**src/rtl/exe_alu_stage_if.sv**
```systemverilog
// Bus between the ID/EXE register side and the execute stage.
//   master : upstream view, drives instruction fields and control, reads results
//   slave  : execute stage view, reads instruction fields, drives EXE/MEM results
//   Inputs to stage : freeze, flush, valid_in, exe_cmd, s_in, b_in, wb_en_in,
//                     mem_r_en_in, mem_w_en_in, dest_in, val_rn, val2, val_rm,
//                     pc_in, imm24
//   Outputs of stage: alu_res, st_val, dest_out, wb_en_out, mem_r_en_out,
//                     mem_w_en_out, valid_out, sr, branch_taken, branch_addr
interface exe_alu_stage_if #(
    parameter int unsigned DW = 32
);
    logic          freeze;
    logic          flush;
    logic          valid_in;
    logic [3:0]    exe_cmd;
    logic          s_in;
    logic          b_in;
    logic          wb_en_in;
    logic          mem_r_en_in;
    logic          mem_w_en_in;
    logic [3:0]    dest_in;
    logic [DW-1:0] val_rn;
    logic [DW-1:0] val2;
    logic [DW-1:0] val_rm;
    logic [DW-1:0] pc_in;
    logic [23:0]   imm24;

    logic [DW-1:0] alu_res;
    logic [DW-1:0] st_val;
    logic [3:0]    dest_out;
    logic          wb_en_out;
    logic          mem_r_en_out;
    logic          mem_w_en_out;
    logic          valid_out;
    logic [3:0]    sr;
    logic          branch_taken;
    logic [DW-1:0] branch_addr;

    modport master (
        output freeze, flush, valid_in, exe_cmd, s_in, b_in, wb_en_in,
               mem_r_en_in, mem_w_en_in, dest_in, val_rn, val2, val_rm,
               pc_in, imm24,
        input  alu_res, st_val, dest_out, wb_en_out, mem_r_en_out,
               mem_w_en_out, valid_out, sr, branch_taken, branch_addr
    );

    modport slave (
        input  freeze, flush, valid_in, exe_cmd, s_in, b_in, wb_en_in,
               mem_r_en_in, mem_w_en_in, dest_in, val_rn, val2, val_rm,
               pc_in, imm24,
        output alu_res, st_val, dest_out, wb_en_out, mem_r_en_out,
               mem_w_en_out, valid_out, sr, branch_taken, branch_addr
    );
endinterface

```
**src/rtl/exe_alu_stage.sv**
```systemverilog
// Execute stage: ALU + NZCV status register + branch target, results
// registered into the EXE/MEM pipeline register with freeze/flush support.
//   clk : rising-edge clock
//   rst : synchronous active-low reset
//   bus : exe_alu_stage_if.slave (instruction fields in, EXE/MEM results out;
//         branch_taken/branch_addr are combinational on current inputs)
module exe_alu_stage #(
    parameter int unsigned DW = 32
) (
    input  logic                 clk,
    input  logic                 rst,
    exe_alu_stage_if.slave       bus
);
    localparam logic [3:0] OP_MOV = 4'b0001;
    localparam logic [3:0] OP_MVN = 4'b1001;
    localparam logic [3:0] OP_ADD = 4'b0010;
    localparam logic [3:0] OP_ADC = 4'b0011;
    localparam logic [3:0] OP_SUB = 4'b0100;
    localparam logic [3:0] OP_SBC = 4'b0101;
    localparam logic [3:0] OP_AND = 4'b0110;
    localparam logic [3:0] OP_ORR = 4'b0111;
    localparam logic [3:0] OP_EOR = 4'b1000;

    logic [DW-1:0] r_alu_res;
    logic [DW-1:0] r_st_val;
    logic [3:0]    r_dest;
    logic          r_wb_en;
    logic          r_mem_r_en;
    logic          r_mem_w_en;
    logic          r_valid;
    logic [3:0]    r_sr;

    logic          w_arith;
    logic [DW-1:0] w_opb;
    logic          w_cin;
    logic [DW-1:0] w_logic_res;
    logic [DW:0]   w_sum;
    logic [DW-1:0] w_res;
    logic [3:0]    w_flags;
    logic          w_load;
    logic [DW-1:0] w_imm_ext;

    // Operand/carry selection; subtraction runs as rn + ~val2 + cin
    always_comb begin
        w_arith     = 1'b0;
        w_opb       = bus.val2;
        w_cin       = 1'b0;
        w_logic_res = '0;
        case (bus.exe_cmd)
            OP_ADD: w_arith = 1'b1;
            OP_ADC: begin w_arith = 1'b1; w_cin = r_sr[1]; end
            OP_SUB: begin w_arith = 1'b1; w_opb = ~bus.val2; w_cin = 1'b1; end
            OP_SBC: begin w_arith = 1'b1; w_opb = ~bus.val2; w_cin = r_sr[1]; end
            OP_MOV: w_logic_res = bus.val2;
            OP_MVN: w_logic_res = ~bus.val2;
            OP_AND: w_logic_res = bus.val_rn & bus.val2;
            OP_ORR: w_logic_res = bus.val_rn | bus.val2;
            OP_EOR: w_logic_res = bus.val_rn ^ bus.val2;
            default: w_logic_res = '0;
        endcase
    end

    assign w_sum = {1'b0, bus.val_rn} + {1'b0, w_opb} + (DW+1)'(w_cin);
    assign w_res = w_arith ? w_sum[DW-1:0] : w_logic_res;

    // Logical ops keep C and V; overflow uses the effective second operand
    always_comb begin
        w_flags[3] = w_res[DW-1];
        w_flags[2] = (w_res == '0);
        w_flags[1] = w_arith ? w_sum[DW] : r_sr[1];
        w_flags[0] = w_arith ? ((bus.val_rn[DW-1] == w_opb[DW-1]) &&
                                (w_res[DW-1] != bus.val_rn[DW-1]))
                             : r_sr[0];
    end

    assign w_load    = bus.valid_in & ~bus.flush;
    assign w_imm_ext = {{(DW-26){bus.imm24[23]}}, bus.imm24, 2'b00};

    // EXE/MEM register: reset > freeze > bubble > load
    always_ff @(posedge clk) begin
        if (!rst) begin
            r_alu_res  <= '0;
            r_st_val   <= '0;
            r_dest     <= '0;
            r_wb_en    <= 1'b0;
            r_mem_r_en <= 1'b0;
            r_mem_w_en <= 1'b0;
            r_valid    <= 1'b0;
            r_sr       <= '0;
        end else if (!bus.freeze) begin
            r_alu_res  <= w_res;
            r_st_val   <= bus.val_rm;
            r_dest     <= bus.dest_in;
            r_wb_en    <= w_load & bus.wb_en_in;
            r_mem_r_en <= w_load & bus.mem_r_en_in;
            r_mem_w_en <= w_load & bus.mem_w_en_in;
            r_valid    <= w_load;
            if (w_load && bus.s_in) begin
                r_sr <= w_flags;
            end
        end
    end

    assign bus.alu_res      = r_alu_res;
    assign bus.st_val       = r_st_val;
    assign bus.dest_out     = r_dest;
    assign bus.wb_en_out    = r_wb_en;
    assign bus.mem_r_en_out = r_mem_r_en;
    assign bus.mem_w_en_out = r_mem_w_en;
    assign bus.valid_out    = r_valid;
    assign bus.sr           = r_sr;
    assign bus.branch_taken = bus.valid_in & bus.b_in & ~bus.flush;
    assign bus.branch_addr  = bus.pc_in + w_imm_ext;
endmodule

```
**src/flat_wrapper.sv**
```systemverilog
// flat-port wrapper written by rule: the top's interface ports become plain ports
module exe_alu_stage_flat 
#(
    parameter int unsigned DW = 32
)
  (clk, rst, bus_freeze, bus_flush, bus_valid_in, bus_exe_cmd, bus_s_in, bus_b_in, bus_wb_en_in, bus_mem_r_en_in, bus_mem_w_en_in, bus_dest_in, bus_val_rn, bus_val2, bus_val_rm, bus_pc_in, bus_imm24, bus_alu_res, bus_st_val, bus_dest_out, bus_wb_en_out, bus_mem_r_en_out, bus_mem_w_en_out, bus_valid_out, bus_sr, bus_branch_taken, bus_branch_addr);
  exe_alu_stage_if #(.DW(DW)) bus_i ();
  input  logic clk;
  input  logic rst;
  input wire logic [$bits(bus_i.freeze)-1:0] bus_freeze;
  input wire logic [$bits(bus_i.flush)-1:0] bus_flush;
  input wire logic [$bits(bus_i.valid_in)-1:0] bus_valid_in;
  input wire logic [$bits(bus_i.exe_cmd)-1:0] bus_exe_cmd;
  input wire logic [$bits(bus_i.s_in)-1:0] bus_s_in;
  input wire logic [$bits(bus_i.b_in)-1:0] bus_b_in;
  input wire logic [$bits(bus_i.wb_en_in)-1:0] bus_wb_en_in;
  input wire logic [$bits(bus_i.mem_r_en_in)-1:0] bus_mem_r_en_in;
  input wire logic [$bits(bus_i.mem_w_en_in)-1:0] bus_mem_w_en_in;
  input wire logic [$bits(bus_i.dest_in)-1:0] bus_dest_in;
  input wire logic [$bits(bus_i.val_rn)-1:0] bus_val_rn;
  input wire logic [$bits(bus_i.val2)-1:0] bus_val2;
  input wire logic [$bits(bus_i.val_rm)-1:0] bus_val_rm;
  input wire logic [$bits(bus_i.pc_in)-1:0] bus_pc_in;
  input wire logic [$bits(bus_i.imm24)-1:0] bus_imm24;
  output wire logic [$bits(bus_i.alu_res)-1:0] bus_alu_res;
  output wire logic [$bits(bus_i.st_val)-1:0] bus_st_val;
  output wire logic [$bits(bus_i.dest_out)-1:0] bus_dest_out;
  output wire logic [$bits(bus_i.wb_en_out)-1:0] bus_wb_en_out;
  output wire logic [$bits(bus_i.mem_r_en_out)-1:0] bus_mem_r_en_out;
  output wire logic [$bits(bus_i.mem_w_en_out)-1:0] bus_mem_w_en_out;
  output wire logic [$bits(bus_i.valid_out)-1:0] bus_valid_out;
  output wire logic [$bits(bus_i.sr)-1:0] bus_sr;
  output wire logic [$bits(bus_i.branch_taken)-1:0] bus_branch_taken;
  output wire logic [$bits(bus_i.branch_addr)-1:0] bus_branch_addr;
  assign bus_i.freeze = bus_freeze;
  assign bus_i.flush = bus_flush;
  assign bus_i.valid_in = bus_valid_in;
  assign bus_i.exe_cmd = bus_exe_cmd;
  assign bus_i.s_in = bus_s_in;
  assign bus_i.b_in = bus_b_in;
  assign bus_i.wb_en_in = bus_wb_en_in;
  assign bus_i.mem_r_en_in = bus_mem_r_en_in;
  assign bus_i.mem_w_en_in = bus_mem_w_en_in;
  assign bus_i.dest_in = bus_dest_in;
  assign bus_i.val_rn = bus_val_rn;
  assign bus_i.val2 = bus_val2;
  assign bus_i.val_rm = bus_val_rm;
  assign bus_i.pc_in = bus_pc_in;
  assign bus_i.imm24 = bus_imm24;
  assign bus_alu_res = bus_i.alu_res;
  assign bus_st_val = bus_i.st_val;
  assign bus_dest_out = bus_i.dest_out;
  assign bus_wb_en_out = bus_i.wb_en_out;
  assign bus_mem_r_en_out = bus_i.mem_r_en_out;
  assign bus_mem_w_en_out = bus_i.mem_w_en_out;
  assign bus_valid_out = bus_i.valid_out;
  assign bus_sr = bus_i.sr;
  assign bus_branch_taken = bus_i.branch_taken;
  assign bus_branch_addr = bus_i.branch_addr;
  exe_alu_stage #(.DW(DW)) u_core (.clk(clk), .rst(rst), .bus(bus_i));
endmodule
```
**config.mk**
```make
export PLATFORM = ihp-sg13g2
export DESIGN_NAME = exe_alu_stage_flat
export DESIGN_NICKNAME = d
export VERILOG_FILES = /design/src/rtl/exe_alu_stage_if.sv /design/src/rtl/exe_alu_stage.sv /design/src/flat_wrapper.sv
export SDC_FILE = /design/constraint.sdc
export NUM_CORES = 1
export LEC_CHECK = 0
export ABC_AREA = 1
export BUFFER_PORTS_ARGS = -buffer_cell sg13g2_buf_2
export CORE_MARGIN = 20
export CORE_UTILIZATION = 49
export CTS_BUF_LIST = sg13g2_buf_8
export CTS_CLUSTER_DIAMETER = 30
export CTS_CLUSTER_SIZE = 8
export DETAILED_ROUTE_END_ITERATION = 7
export PLACE_DENSITY = 0.79
export SLEW_MARGIN = 20
export SYNTH_ARGS = -nofsm -noshare
export SYNTH_HDL_FRONTEND = slang
export SYNTH_SLANG_ARGS = --single-unit
export TNS_END_PERCENT = 30
```
**constraint.sdc**
```tcl
create_clock -name clk -period 2.91 [get_ports clk]
set_input_delay 0.4365 -clock clk [delete_from_list [all_inputs] [get_ports clk]]
set_output_delay 0.4365 -clock clk [all_outputs]
set_load 0.05 [all_outputs]
```
==> results of run 1 <==
## state kept, by name (all words and copies together) (netlist names)
name,flops
u_core.bus.alu_res,32
u_core.bus.st_val,32
u_core.bus.dest_out,4
u_core.bus.sr,4
u_core.bus.mem_r_en_out,1
u_core.bus.mem_w_en_out,1
u_core.bus.valid_out,1
u_core.bus.wb_en_out,1
## path summary, 6_finish.rpt
check	start	endpoint	slack, ns	depth (start not counted)
worst min register to register	u_core.bus.st_val[16]	u_core.bus.st_val[16]	0.29	2
worst max-delay path	bus_pc_in[2]	bus_branch_addr[31]	-0.69	35
worst max register to register	u_core.bus.sr[1]	u_core.bus.sr[2]	-0.12	31
worst min-delay path	u_core.bus.st_val[16]	u_core.bus.st_val[16]	0.29	2
## stage by stage
step / instance area [um2] / utilization [%] / TNS (ns)
floorplan: 14200 / - / -3.25
global placement: 18400 / 68.0 / -6.50
detailed placement: 18400 / 68.0 / -9.71
CTS: 20300 / 75.1 / -7.75
global route: 20100 / 74.4 / -16.65
finish: 20100 / 74.4 / -9.62
## layout by cell type, fill, tap and decap left out, drive strengths merged, types with 21 or more instances in the layout
master    n
inv     209
nand2   242
dfrbpq   76
xor2     21
nand3    62
nor2b    30
nor3     27
nor2    138
o21ai   135
a21oi   124
xnor2    54
tiehi    76
a22oi    28
buf     674
## synthesized netlist by cell type, types with 10 or more instances
library cell | instances | share of area [%]
xor2_1 | 21 | 2.2
dfrbpq_1 | 76 | 27
nor2b_1 | 29 | 1.9
inv_1 | 202 | 8.1
and2_1 | 10 | 0.66
nand2_1 | 212 | 11
or2_1 | 10 | 0.66
o21ai_1 | 135 | 9.0
buf_1 | 47 | 2.5
xnor2_1 | 54 | 5.7
a21oi_1 | 122 | 8.1
nor3_1 | 26 | 1.7
a22oi_1 | 28 | 2.2
nor2_1 | 135 | 7.2
nand3_1 | 62 | 4.1
nand2_2 | 30 | 2.4
nand2b_1 | 16 | 1.1
## power groups by stage
stage	combinational, mW	sequential, mW	clock (mW)
after detailed placement	1.17	1.53	0
after floorplan	0.622	1.64	0
after CTS	1.31	1.52	0.728
after global placement	1.14	1.53	0
final	1.36	1.52	0.719
after global routing	1.47	1.52	0.772
## layer usage
layer	routed length, um	GRT usage (%)	vias up
Metal5	25	0	-
Metal4	4040	2.07	6
Metal3	17900	19.6	534
Metal2	21200	33.9	4696
Metal1	-	-	5402
## timing repair
action | in CTS | in global routing
resized for setup | 51 | 42
hold buffers | 0 | 0
setup buffers | 152 | 11
endpoints found under the setup margin | 22 | 40
pin swaps | 19 | 19
## critical path, delay by kind of cell
family	cells	cell delay [ns]
and+or+nand+nor	29	2.15
AOI/OAI and AO/OA	3	0.33
buffers and inverters	2	0.18
xor gates and xnor gates	1	0.12
## kinds of logic after synthesis
group	after synthesis	share of synthesized area, %
buffers and inverters	256	11.2
AOI/OAI and AO/OA	303	21.1
other	1	0.0532
and+or+nand+nor	546	32.4
DFF	76	27.3
xor gates and xnor gates	75	7.98
## cell type report
class                   count  share of cell area, %
clock buffers              17                   1.99
clock inverters             4                  0.108
inverters                 205                   5.66
multi-input cells         924                   42.6
flip-flops and latches     76                   18.5
tie cells                  76                   2.74
repair buffers            657                   28.5
==> metrics.md, run 1 <==
| Metric | Value |
|---|---|
| Status | `finished with violations` |
| Failing checks | `max-fanout violations, negative setup slack` |
| Cell row count | `43` |
| Filler cells | `1,355` |
| Routed WL | `43,200 um` |
| PnR worst setup slack | `-0.691 ns` |
| Die height | `207 um` |
| GRT overflow | `0` |
| CP max stage delay | `0.14 ns` |
| Most common cell on crit path | `nand3_1` |
| Max-fanout violation count | `1` |
| RSZ-0062 raised after global routing | `yes` |
| Register share of total power | `42.2%` |
| Slew HR | `89.4%` |
| Critical setup path kind | `primary input to primary output` |
| Global-route wire length before repair | `66,600 um` |
| Nets | `2,127` |
| Register area | `0.00372 mm2` |
| Finished Layout Cells | `1,959` |
| Pin count of the biggest net entering global routing | `17` |
| Residual DRC count | `0` |
| PortBufs | `274` |
| Starting Density | `50.4%` |
| Tcrit/Tclk final | `124%` |
| Die ar. | `0.0428 mm2` |
| Clock Root Buffer | `buf_8` |
| Slew Limit Fails | `0` |
| Die X | `207 um` |
| Area of the multi-input gates | `0.00857 mm2` |
| HPWL after DPL | `33,000 um` |
| Post-synthesis cell count | `1,257` |
| Sw Ratio | `31.3%` |
| Final Hold Fails | `0` |
| Max-cap violations | `0` |
| Tot GR Track Use | `13.4%` |
| Hold Path Class | `flip-flop to flip-flop` |
| Power Density | `178 mW/mm2` |
| P_int | `2.47 mW` |
| Yosys warning total | `1` |
| Tap cells | `0` |
| FF+latch count, synth | `76` |
| Slowest cell on crit path | `o21ai_1` |
| Post-Syn Area | `0.0136 mm2` |
| Placed Instances | `1,840` |
| Net Switching | `1.12 mW` |
| Area Growth Syn to Fin | `47.6%` |
| Syn Area/Cell | `10.9 um2` |
| Clk slew on worst S/H paths | `0.03 ns` |
| CTS Sinks | `76` |
| Pre-CTS WS | `-0.641 ns` |
| Clock power share | `20.0%` |
| ANT nets after route | `0` |
| Gp weighted congestion | `0.606` |
| Top FF cell, synth | `dfrbpq_1` |
| First-pass iteration count of the detailed router | `5` |
| Clock tree buffer depth | `2` |
| Sequential-to-total area share from yosys stat | `27.3%` |
| Initial antenna violation count | `0` |
| Crit-path max FO | `2` |
| Startpoint types | `primary input` |
| Drt initial violations | `630` |
| Routed via count | `10,600` |
| Final min period | `3.60 ns` |
| Final hold slack | `0.288 ns` |
| Ports | `279` |
| Final setup fails | `27` |
| Comb pwr share | `37.8%` |
| Drt wl/cell | `22.0 um` |
| Vias per inst | `5.43` |
| Total power | `3.59 mW` |
| Worst setup EP type | `primary output` |
| CTS H-tree depth | `4` |
| CTS tree | `built` |
| Worst skew pair latency | `0.23 ns` |
| CP required | `2.47 ns` |
| Number of global-route vias before repair | `10,300` |
| Arrival time of the worst setup path | `3.16 ns` |
| Core Footprint | `0.0271 mm2` |
| F_max | `0.278 GHz` |
| Share of cells above drive strength 1 | `20.0%` |
| VDD IR max | `6820 uV` |
| ANT cells | `0` |
| P_leak | `565 nW` |
| Least-Margin Pin Slew | `0.266 ns` |
| Synth unique cells | `33` |
| Setup Skew | `0.00324 ns` |
| CTS Buf Count | `17` |
(Power assumes the default switching activity.)
==> inputs of run 2 (changes only) <==
--- a/config.mk
+++ b/config.mk
@@ -8,12 +8,11 @@
 export ABC_AREA = 1
 export BUFFER_PORTS_ARGS = -buffer_cell sg13g2_buf_2
 export CORE_MARGIN = 20
-export CORE_UTILIZATION = 49
+export CORE_UTILIZATION = 35
 export CTS_BUF_LIST = sg13g2_buf_8
 export CTS_CLUSTER_DIAMETER = 30
 export CTS_CLUSTER_SIZE = 8
 export DETAILED_ROUTE_END_ITERATION = 7
-export PLACE_DENSITY = 0.79
 export SLEW_MARGIN = 20
 export SYNTH_ARGS = -nofsm -noshare
 export SYNTH_HDL_FRONTEND = slang
==> run 2 against run 1 <==
Against the previous run: sequential share of layout area rose by 0.48 points; largest power group unchanged; the run still ends with max-fanout violations, negative setup slack unresolved; core utilization shrank 23 points; count of clock-buffer cells in the layout did not move.
==> metrics.md, run 2 (synthesis gave the netlist of run 1 again) <==
| Metric | Value |
|---|---|
| PortBufs | `274 (unchanged)` |
| Final Hold Fails | `0 (unchanged)` |
| Max-cap violations | `0 (unchanged)` |
| Routed via count | `9,780 (-8.1%)` |
| Register share of total power | `43.1% (+0.9 points)` |
| Final min period | `3.54 ns (-0.0617 ns)` |
| Power Density | `179 mW/mm2 (+0.50%)` |
| Nets | `2,087 (-1.9%)` |
| CTS H-tree depth | `4 (unchanged)` |
| Ports | `279 (unchanged)` |
| Area Growth Syn to Fin | `43.9%` |
| Die X | `237 um (+15%)` |
| Critical setup path kind | `primary input to primary output` |
| Core Footprint | `0.0380 mm2 (+40%)` |
| Clock tree buffer depth | `2 (unchanged)` |
| Worst Reg2Reg Path Length in Cells | `32 (+3.2%)` |
| Final setup fails | `23 (-15%)` |
| Most frequent cells in the layout | `buf_1 (328), buf_2 (265), inv_1 (206), nand2_1 (198), o21ai_1 (135)` |
| Vias per inst | `5.10 (-6.1%)` |
| Clk slew on worst S/H paths | `0.03 ns (about the same)` |
| ANT cells | `0 (unchanged)` |
| RR Startpoint | `u_core.bus.sr[1]` |
| Routed WL | `40,100 um (-7.2%)` |
| First-pass iteration count of the detailed router | `4 (-1)` |
| Setup Skew | `0.00866 ns (+0.00542 ns)` |
| Net Switching | `1.09 mW (-2.9%)` |
| P_leak | `1240 nW (+120%)` |
| Critical path origin | `bus_imm24[0]` |
| Initial antenna violation count | `0 (unchanged)` |
| ANT nets after route | `0 (unchanged)` |
| Failing checks | `max-fanout violations, negative setup slack` |
| CTS Buf Count | `17 (unchanged)` |
| Commonest non-fill, non-tap cell in the layout | `buf_1` |
| Hold-fix buffers at CTS | `0 (unchanged)` |
| Worst setup EP type | `primary output` |
| Least-Margin Pin Slew | `0.260 ns (-0.00620 ns)` |
| Die ar. | `0.0564 mm2 (+32%)` |
| Post-route core utilization | `51.6% (-23 points)` |
| Tap cells | `0 (unchanged)` |
| Starting Density | `35.9% (-15 points)` |
| Slowest cell on crit path | `xnor2_1` |
| Startpoint types | `primary input` |
| Worst skew pair latency | `0.23 ns (about the same)` |
| GRT overflow | `0 (unchanged)` |
| CTS tree | `built` |
| Sw Ratio | `31.0% (-0.27 points)` |
| Tcrit/Tclk final | `122% (-2.1 points)` |
| P_int | `2.42 mW (-1.7%)` |
| Comb pwr share | `35.9% (-1.9 points)` |
| Clock power share | `21.0% (+1.0 points)` |
| Die height | `237 um (+15%)` |
| Finished Cell Area | `0.0196 mm2 (-2.5%)` |
| Area of the multi-input gates | `0.00848 mm2 (-1.1%)` |
| F_max | `0.283 GHz (+1.7%)` |
| Status | `finished with violations` |
| PnR worst setup slack | `-0.629 ns (+0.0617 ns)` |
| Number of global-route vias before repair | `9,857 (-4.5%)` |
| Hold Path Class | `flip-flop to flip-flop` |
| Tot GR Track Use | `9.40% (-4.0 points)` |
| Residual DRC count | `0 (unchanged)` |
| Register area | `0.00372 mm2 (unchanged)` |
| Filler cells | `2,398 (+77%)` |
| FF-to-FF End | `u_core.bus.sr[2]` |
| Slew Limit Fails | `0 (unchanged)` |
| CTS Sinks | `76 (unchanged)` |
| Critical Path Sink | `bus_branch_addr[3]` |
| CP max stage delay | `0.15 ns (about the same)` |
| Gp weighted congestion | `0.605 (-0.21%)` |
| Arrival time of the worst setup path | `3.10 ns (-0.06 ns)` |
| Crit-path max FO | `2 (unchanged)` |
| Most common cell on crit path | `buf_1` |
| Max-fanout violation count | `1 (unchanged)` |
| Placed Instance Area | `0.0185 mm2 (+0.49%)` |
| Global-route wire length before repair | `62,100 um (-6.7%)` |
| Slew HR | `89.6% (+0.25 points)` |
| R2r setup slk | `-0.03 ns (+0.09 ns)` |
| Drt wl/cell | `20.9 um (-5.2%)` |
| Clock Root Buffer | `buf_8` |
| VDD IR max | `4520 uV (-34%)` |
| Pin count of the biggest net entering global routing | `17 (unchanged)` |
| Share of cells above drive strength 1 | `19.2% (-0.83 points)` |
| Drt initial violations | `482 (-23%)` |
| RSZ-0062 raised after global routing | `yes` |
| HPWL after DPL | `33,500 um (+1.5%)` |
| CP required | `2.47 ns (about the same)` |
| Cell row count | `51 (+19%)` |
-- run 2: changes by cell type in the layout (fill, tap and decap cells not counted), moves of 2 or more --
| cell | before | now |
|---|---|---|
| buf_1 | 365 | 328 |
| nand2_1 | 188 | 198 |
| nand2_2 | 54 | 44 |
| a21oi_1 | 111 | 117 |
| a21oi_2 | 13 | 7 |
| buf_8 | 37 | 32 |
| buf_2 | 262 | 265 |
| inv_1 | 204 | 206 |
-- run 2: layout make-up --
type                       instances  area share (%)
timing repair buffer             617            27.2
multi-input combinational        924            43.2
sequential                        76            19.0
clock inverter                     4           0.111
clock buffer                      17            2.04
tie                               76            2.81
inverter                         205            5.73
-- run 2: power by group through the flow --
stage	logic [mW]	registers [mW]	clock network, mW
floorplan	0.622	1.64	0
global placement	1.16	1.53	0
detailed placement	1.17	1.53	0
CTS	1.25	1.52	0.755
global route	1.38	1.52	0.792
finish	1.26	1.52	0.737
-- run 2: per-layer routing --
metal   vias up  routed length [um]  global-route usage (%)
Metal5        -                   3                       0
Metal4        2                1390                   0.575
Metal3      194               18700                    15.7
Metal2     4257               20000                    22.0
Metal1     5327                   -                       -
-- run 2: how the worst min path moves through the flow --
stage	startpoint	end	slack (ns)	cells after the start
after global placement	u_core.bus.dest_out[2]	u_core.bus.dest_out[2]	0.28	2
after floorplan	u_core.bus.dest_out[0]	u_core.bus.dest_out[0]	0.42	2
after detailed placement	u_core.bus.st_val[6]	u_core.bus.st_val[6]	0.28	2
final	u_core.bus.st_val[6]	u_core.bus.st_val[6]	0.29	2
after CTS	u_core.bus.st_val[1]	u_core.bus.st_val[1]	0.29	2
after global routing	u_core.bus.st_val[6]	u_core.bus.st_val[6]	0.31	2
-- run 2: worst max-delay path, delay by kind of cell --
kind / cells / cell delay [ns]
XOR/XNOR: 1 / 0.15
buffers and inverters: 34 / 2.46
AND/OR/NAND/NOR: 1 / 0.04
-- run 2: per-stage QoR --
step / setup slack [ns] / setup TNS, ns / std cells / hold slack (ns) / power, mW
finish: -0.629 / -5.77 / 1919 / 0.288 / 3.52
floorplan: -0.413 / -3.25 / 1332 / 0.418 / 2.26
CTS: -0.468 / -6.61 / 1958 / 0.290 / 3.52
detailed placement: -0.561 / -9.13 / 1854 / 0.281 / 2.70
global placement: -0.477 / -6.98 / 1854 / 0.279 / 2.68
global route: -0.873 / -13.89 / 1919 / 0.307 / 3.70
-- run 2: timing repair --
item	CTS	global route
pin swaps	16	13
cloned	0	0
resized for setup	31	23
setup endpoints to repair	22	34
setup buffers	83	6
==> inputs of run 3 (changes only) <==
--- a/config.mk
+++ b/config.mk
@@ -13,6 +13,7 @@
 export CTS_CLUSTER_DIAMETER = 30
 export CTS_CLUSTER_SIZE = 8
 export DETAILED_ROUTE_END_ITERATION = 7
+export PLACE_DENSITY = 0.58
 export SLEW_MARGIN = 20
 export SYNTH_ARGS = -nofsm -noshare
 export SYNTH_HDL_FRONTEND = slang
==> run 3 against run 2 <==
Against the previous run: the run still ends with max-fanout violations, negative setup slack unresolved; sequential cell count unchanged; critical path depth up 2; combinational power about the same; clock power down 2%; non-clock buffer count up 18; count of clock-buffer cells in the layout unchanged.
==> metrics.md, run 3 (synthesis gave the netlist of run 1 again) <==
| Metric | Value |
|---|---|
| Status | `finished with violations` |
| Failing checks | `max-fanout violations, negative setup slack` |
| Startpoint types | `primary input` |
| Worst skew pair latency | `0.22 ns (about the same)` |
| Crit-path max FO | `3 (+1)` |
| Clock Root Buffer | `buf_8` |
| Initial antenna violation count | `0 (unchanged)` |
| Least-Margin Pin Slew | `0.287 ns (+0.0278 ns)` |
| Drt initial violations | `407 (-16%)` |
| Drt wl/cell | `20.7 um (-0.86%)` |
| Nets | `2,105 (+0.86%)` |
| Filler cells | `2,405 (+0.29%)` |
| HPWL after DPL | `33,600 um (+0.29%)` |
| PnR worst setup slack | `-0.627 ns (+0.00205 ns)` |
| Worst setup EP type | `primary output` |
| GRT overflow | `0 (unchanged)` |
| CP max stage delay | `0.15 ns (about the same)` |
| Tap cells | `0 (unchanged)` |
| Routed via count | `9,714 (-0.67%)` |
| ANT cells | `0 (unchanged)` |
| Vias per inst | `5.01 (-1.6%)` |
| Crit path max-delay family | `buffers and inverters` |
| Number of global-route vias before repair | `9,640 (-2.2%)` |
| Final hold slack | `0.290 ns (+0.00119 ns)` |
| P_leak | `1230 nW (-1.0%)` |
| VDD IR max | `5170 uV (+14%)` |
| Clk slew on worst S/H paths | `0.03 ns (about the same)` |
| Die X | `237 um (unchanged)` |
| Routed WL | `40,100 um (about the same)` |
| RSZ-0062 raised after global routing | `yes` |
| ANT nets after route | `0 (unchanged)` |
| R2r setup slk | `-0.03 ns (about the same)` |
| Finished Layout Cells | `1,937 (+0.94%)` |
| Final Hold Fails | `0 (unchanged)` |
| Slew Limit Fails | `0 (unchanged)` |
| Share of cells above drive strength 1 | `20.2% (+1.1 points)` |
| Max-fanout violation count | `1 (unchanged)` |
| Placed Instance Area | `0.0185 mm2 (-0.19%)` |
| Commonest non-fill, non-tap cell in the layout | `buf_1` |
| Cell row count | `51 (unchanged)` |
| Tot GR Track Use | `9.16% (-0.24 points)` |
| Hold path depth | `2 (unchanged)` |
| PortBufs | `274 (unchanged)` |
| Most common cell on crit path | `buf_1` |
| Residual DRC count | `0 (unchanged)` |
| Area Growth Syn to Fin | `45.6%` |
| F_max | `0.283 GHz (about the same)` |
| CTS tree | `built` |
| Final min period | `3.54 ns (-0.00205 ns)` |
| Pre-CTS WS | `-0.617 ns (-0.0565 ns)` |
| Setup Skew | `0.00537 ns (-0.00330 ns)` |
| Worst Reg2Reg Path Length in Cells | `34 (+6.3%)` |
| Arrival time of the worst setup path | `3.10 ns (about the same)` |
| Post-route setup TNS | `-8.53 ns (-2.76 ns)` |
| CTS H-tree depth | `4 (unchanged)` |
| Hold-fix buffers at CTS | `0 (unchanged)` |
| CTS Sinks | `76 (unchanged)` |
| Slew HR | `88.5% (-1.1 points)` |
| Pin count of the biggest net entering global routing | `17 (unchanged)` |
| Max-cap violations | `0 (unchanged)` |
| Hold EP | `u_core.bus.st_val[18]` |
| Hold Path Class | `flip-flop to flip-flop` |
| Critical setup path kind | `primary input to primary output` |
| Placed Instances | `1,849 (-0.27%)` |
| Ports | `279 (unchanged)` |
| Critical path origin | `bus_imm24[1]` |
| CTS Buf Count | `17 (unchanged)` |
| FF-to-FF End | `u_core.bus.sr[2]` |
| Die ar. | `0.0564 mm2 (unchanged)` |
| Gp weighted congestion | `0.588 (-2.9%)` |
| Power Density | `178 mW/mm2 (-0.77%)` |
| RR Startpoint | `u_core.bus.sr[1]` |
| Final setup fails | `25 (+8.7%)` |
| Slowest cell on crit path | `buf_4` |
| Tcrit/Tclk final | `122% (about the same)` |
| Most frequent cells in the layout | `buf_1 (344), buf_2 (268), inv_1 (204), nand2_1 (188), o21ai_1 (135)` |
| Crit path buf inv count | `21 (-38%)` |
| Die height | `237 um (unchanged)` |
| Global-route wire length before repair | `60,700 um (-2.2%)` |
| Finished Cell Area | `0.0199 mm2 (+1.2%)` |
| Clock tree buffer depth | `2 (unchanged)` |
| First-pass iteration count of the detailed router | `5 (+1)` |
| Core Footprint | `0.0380 mm2 (unchanged)` |
| Hold path start | `u_core.bus.st_val[18]` |
| CP required | `2.47 ns (about the same)` |
| Starting Density | `35.9% (unchanged)` |
[run 3: cell types whose count changed in the layout (fill, tap and decap cells not counted)]
cell / before / now
a21oi_1: 117 / 109
a21oi_2: 7 / 15
buf_1: 328 / 344
buf_16: 2 / 3
buf_2: 265 / 268
buf_4: 7 / 8
buf_8: 32 / 29
inv_1: 206 / 204
inv_2: 2 / 3
inv_8: 0 / 1
nand2_1: 198 / 188
nand2_2: 44 / 54
nor2b_1: 28 / 26
nor2b_2: 2 / 4
[run 3: worst max path at each step]
stage / end / slack, ns / cells after the start
after floorplan: bus_branch_addr[31] / -0.41 / 33
after global placement: bus_branch_addr[31] / -0.48 / 35
after detailed placement: bus_branch_addr[31] / -0.62 / 35
after CTS: bus_branch_addr[31] / -0.52 / 35
after global routing: bus_branch_addr[30] / -0.95 / 33
final: bus_branch_addr[15] / -0.63 / 38
[run 3: metal layers]
metal,vias up,share of wire [%],track usage (%),wire (um)
Metal1,5356,-,-,-
Metal2,4232,53,22.2,21400
Metal3,126,45,15.2,18000
Metal4,0,1.8,0,727
Metal5,-,0,0,0
[run 3: power breakdown]
part | switching [mW] | internal, mW
logic | 0.772 | 0.518
registers | 0.0230 | 1.49
clock network | 0.295 | 0.429
[run 3: worst min-delay path, delay by kind of cell (launching register included)]
kind                   cells  cell delay [ns]
AOI/OAI and AO/OA          1             0.05
DFF                        1             0.17
buffers and inverters      1             0.03
[run 3: per-stage QoR]
| step | utilization, % | power, mW |
|---|---|---|
| detailed placement | 48.6 | 2.70 |
| global placement | 48.6 | 2.68 |
| finish | 52.2 | 3.53 |
| CTS | 51.8 | 3.51 |
| floorplan | - | 2.26 |
| global route | 52.2 | 3.72 |
[run 3: layout make-up]
type	instances	area, um2	share of cell area (%)
clock buffer	17	401	2.02
clock inverter	4	21.8	0.110
inverter	205	1140	5.74
multi-input combinational	924	8570	43.1
sequential	76	3720	18.7
tie	76	552	2.78
timing repair buffer	635	5460	27.5
[run 3: repair_timing]
action	4_1_cts	5_1_grt
setup endpoints to repair	21	36
pin swaps	11	8
gates resized for setup	34	46
setup buffers	72	11
hold endpoints to repair	0	0
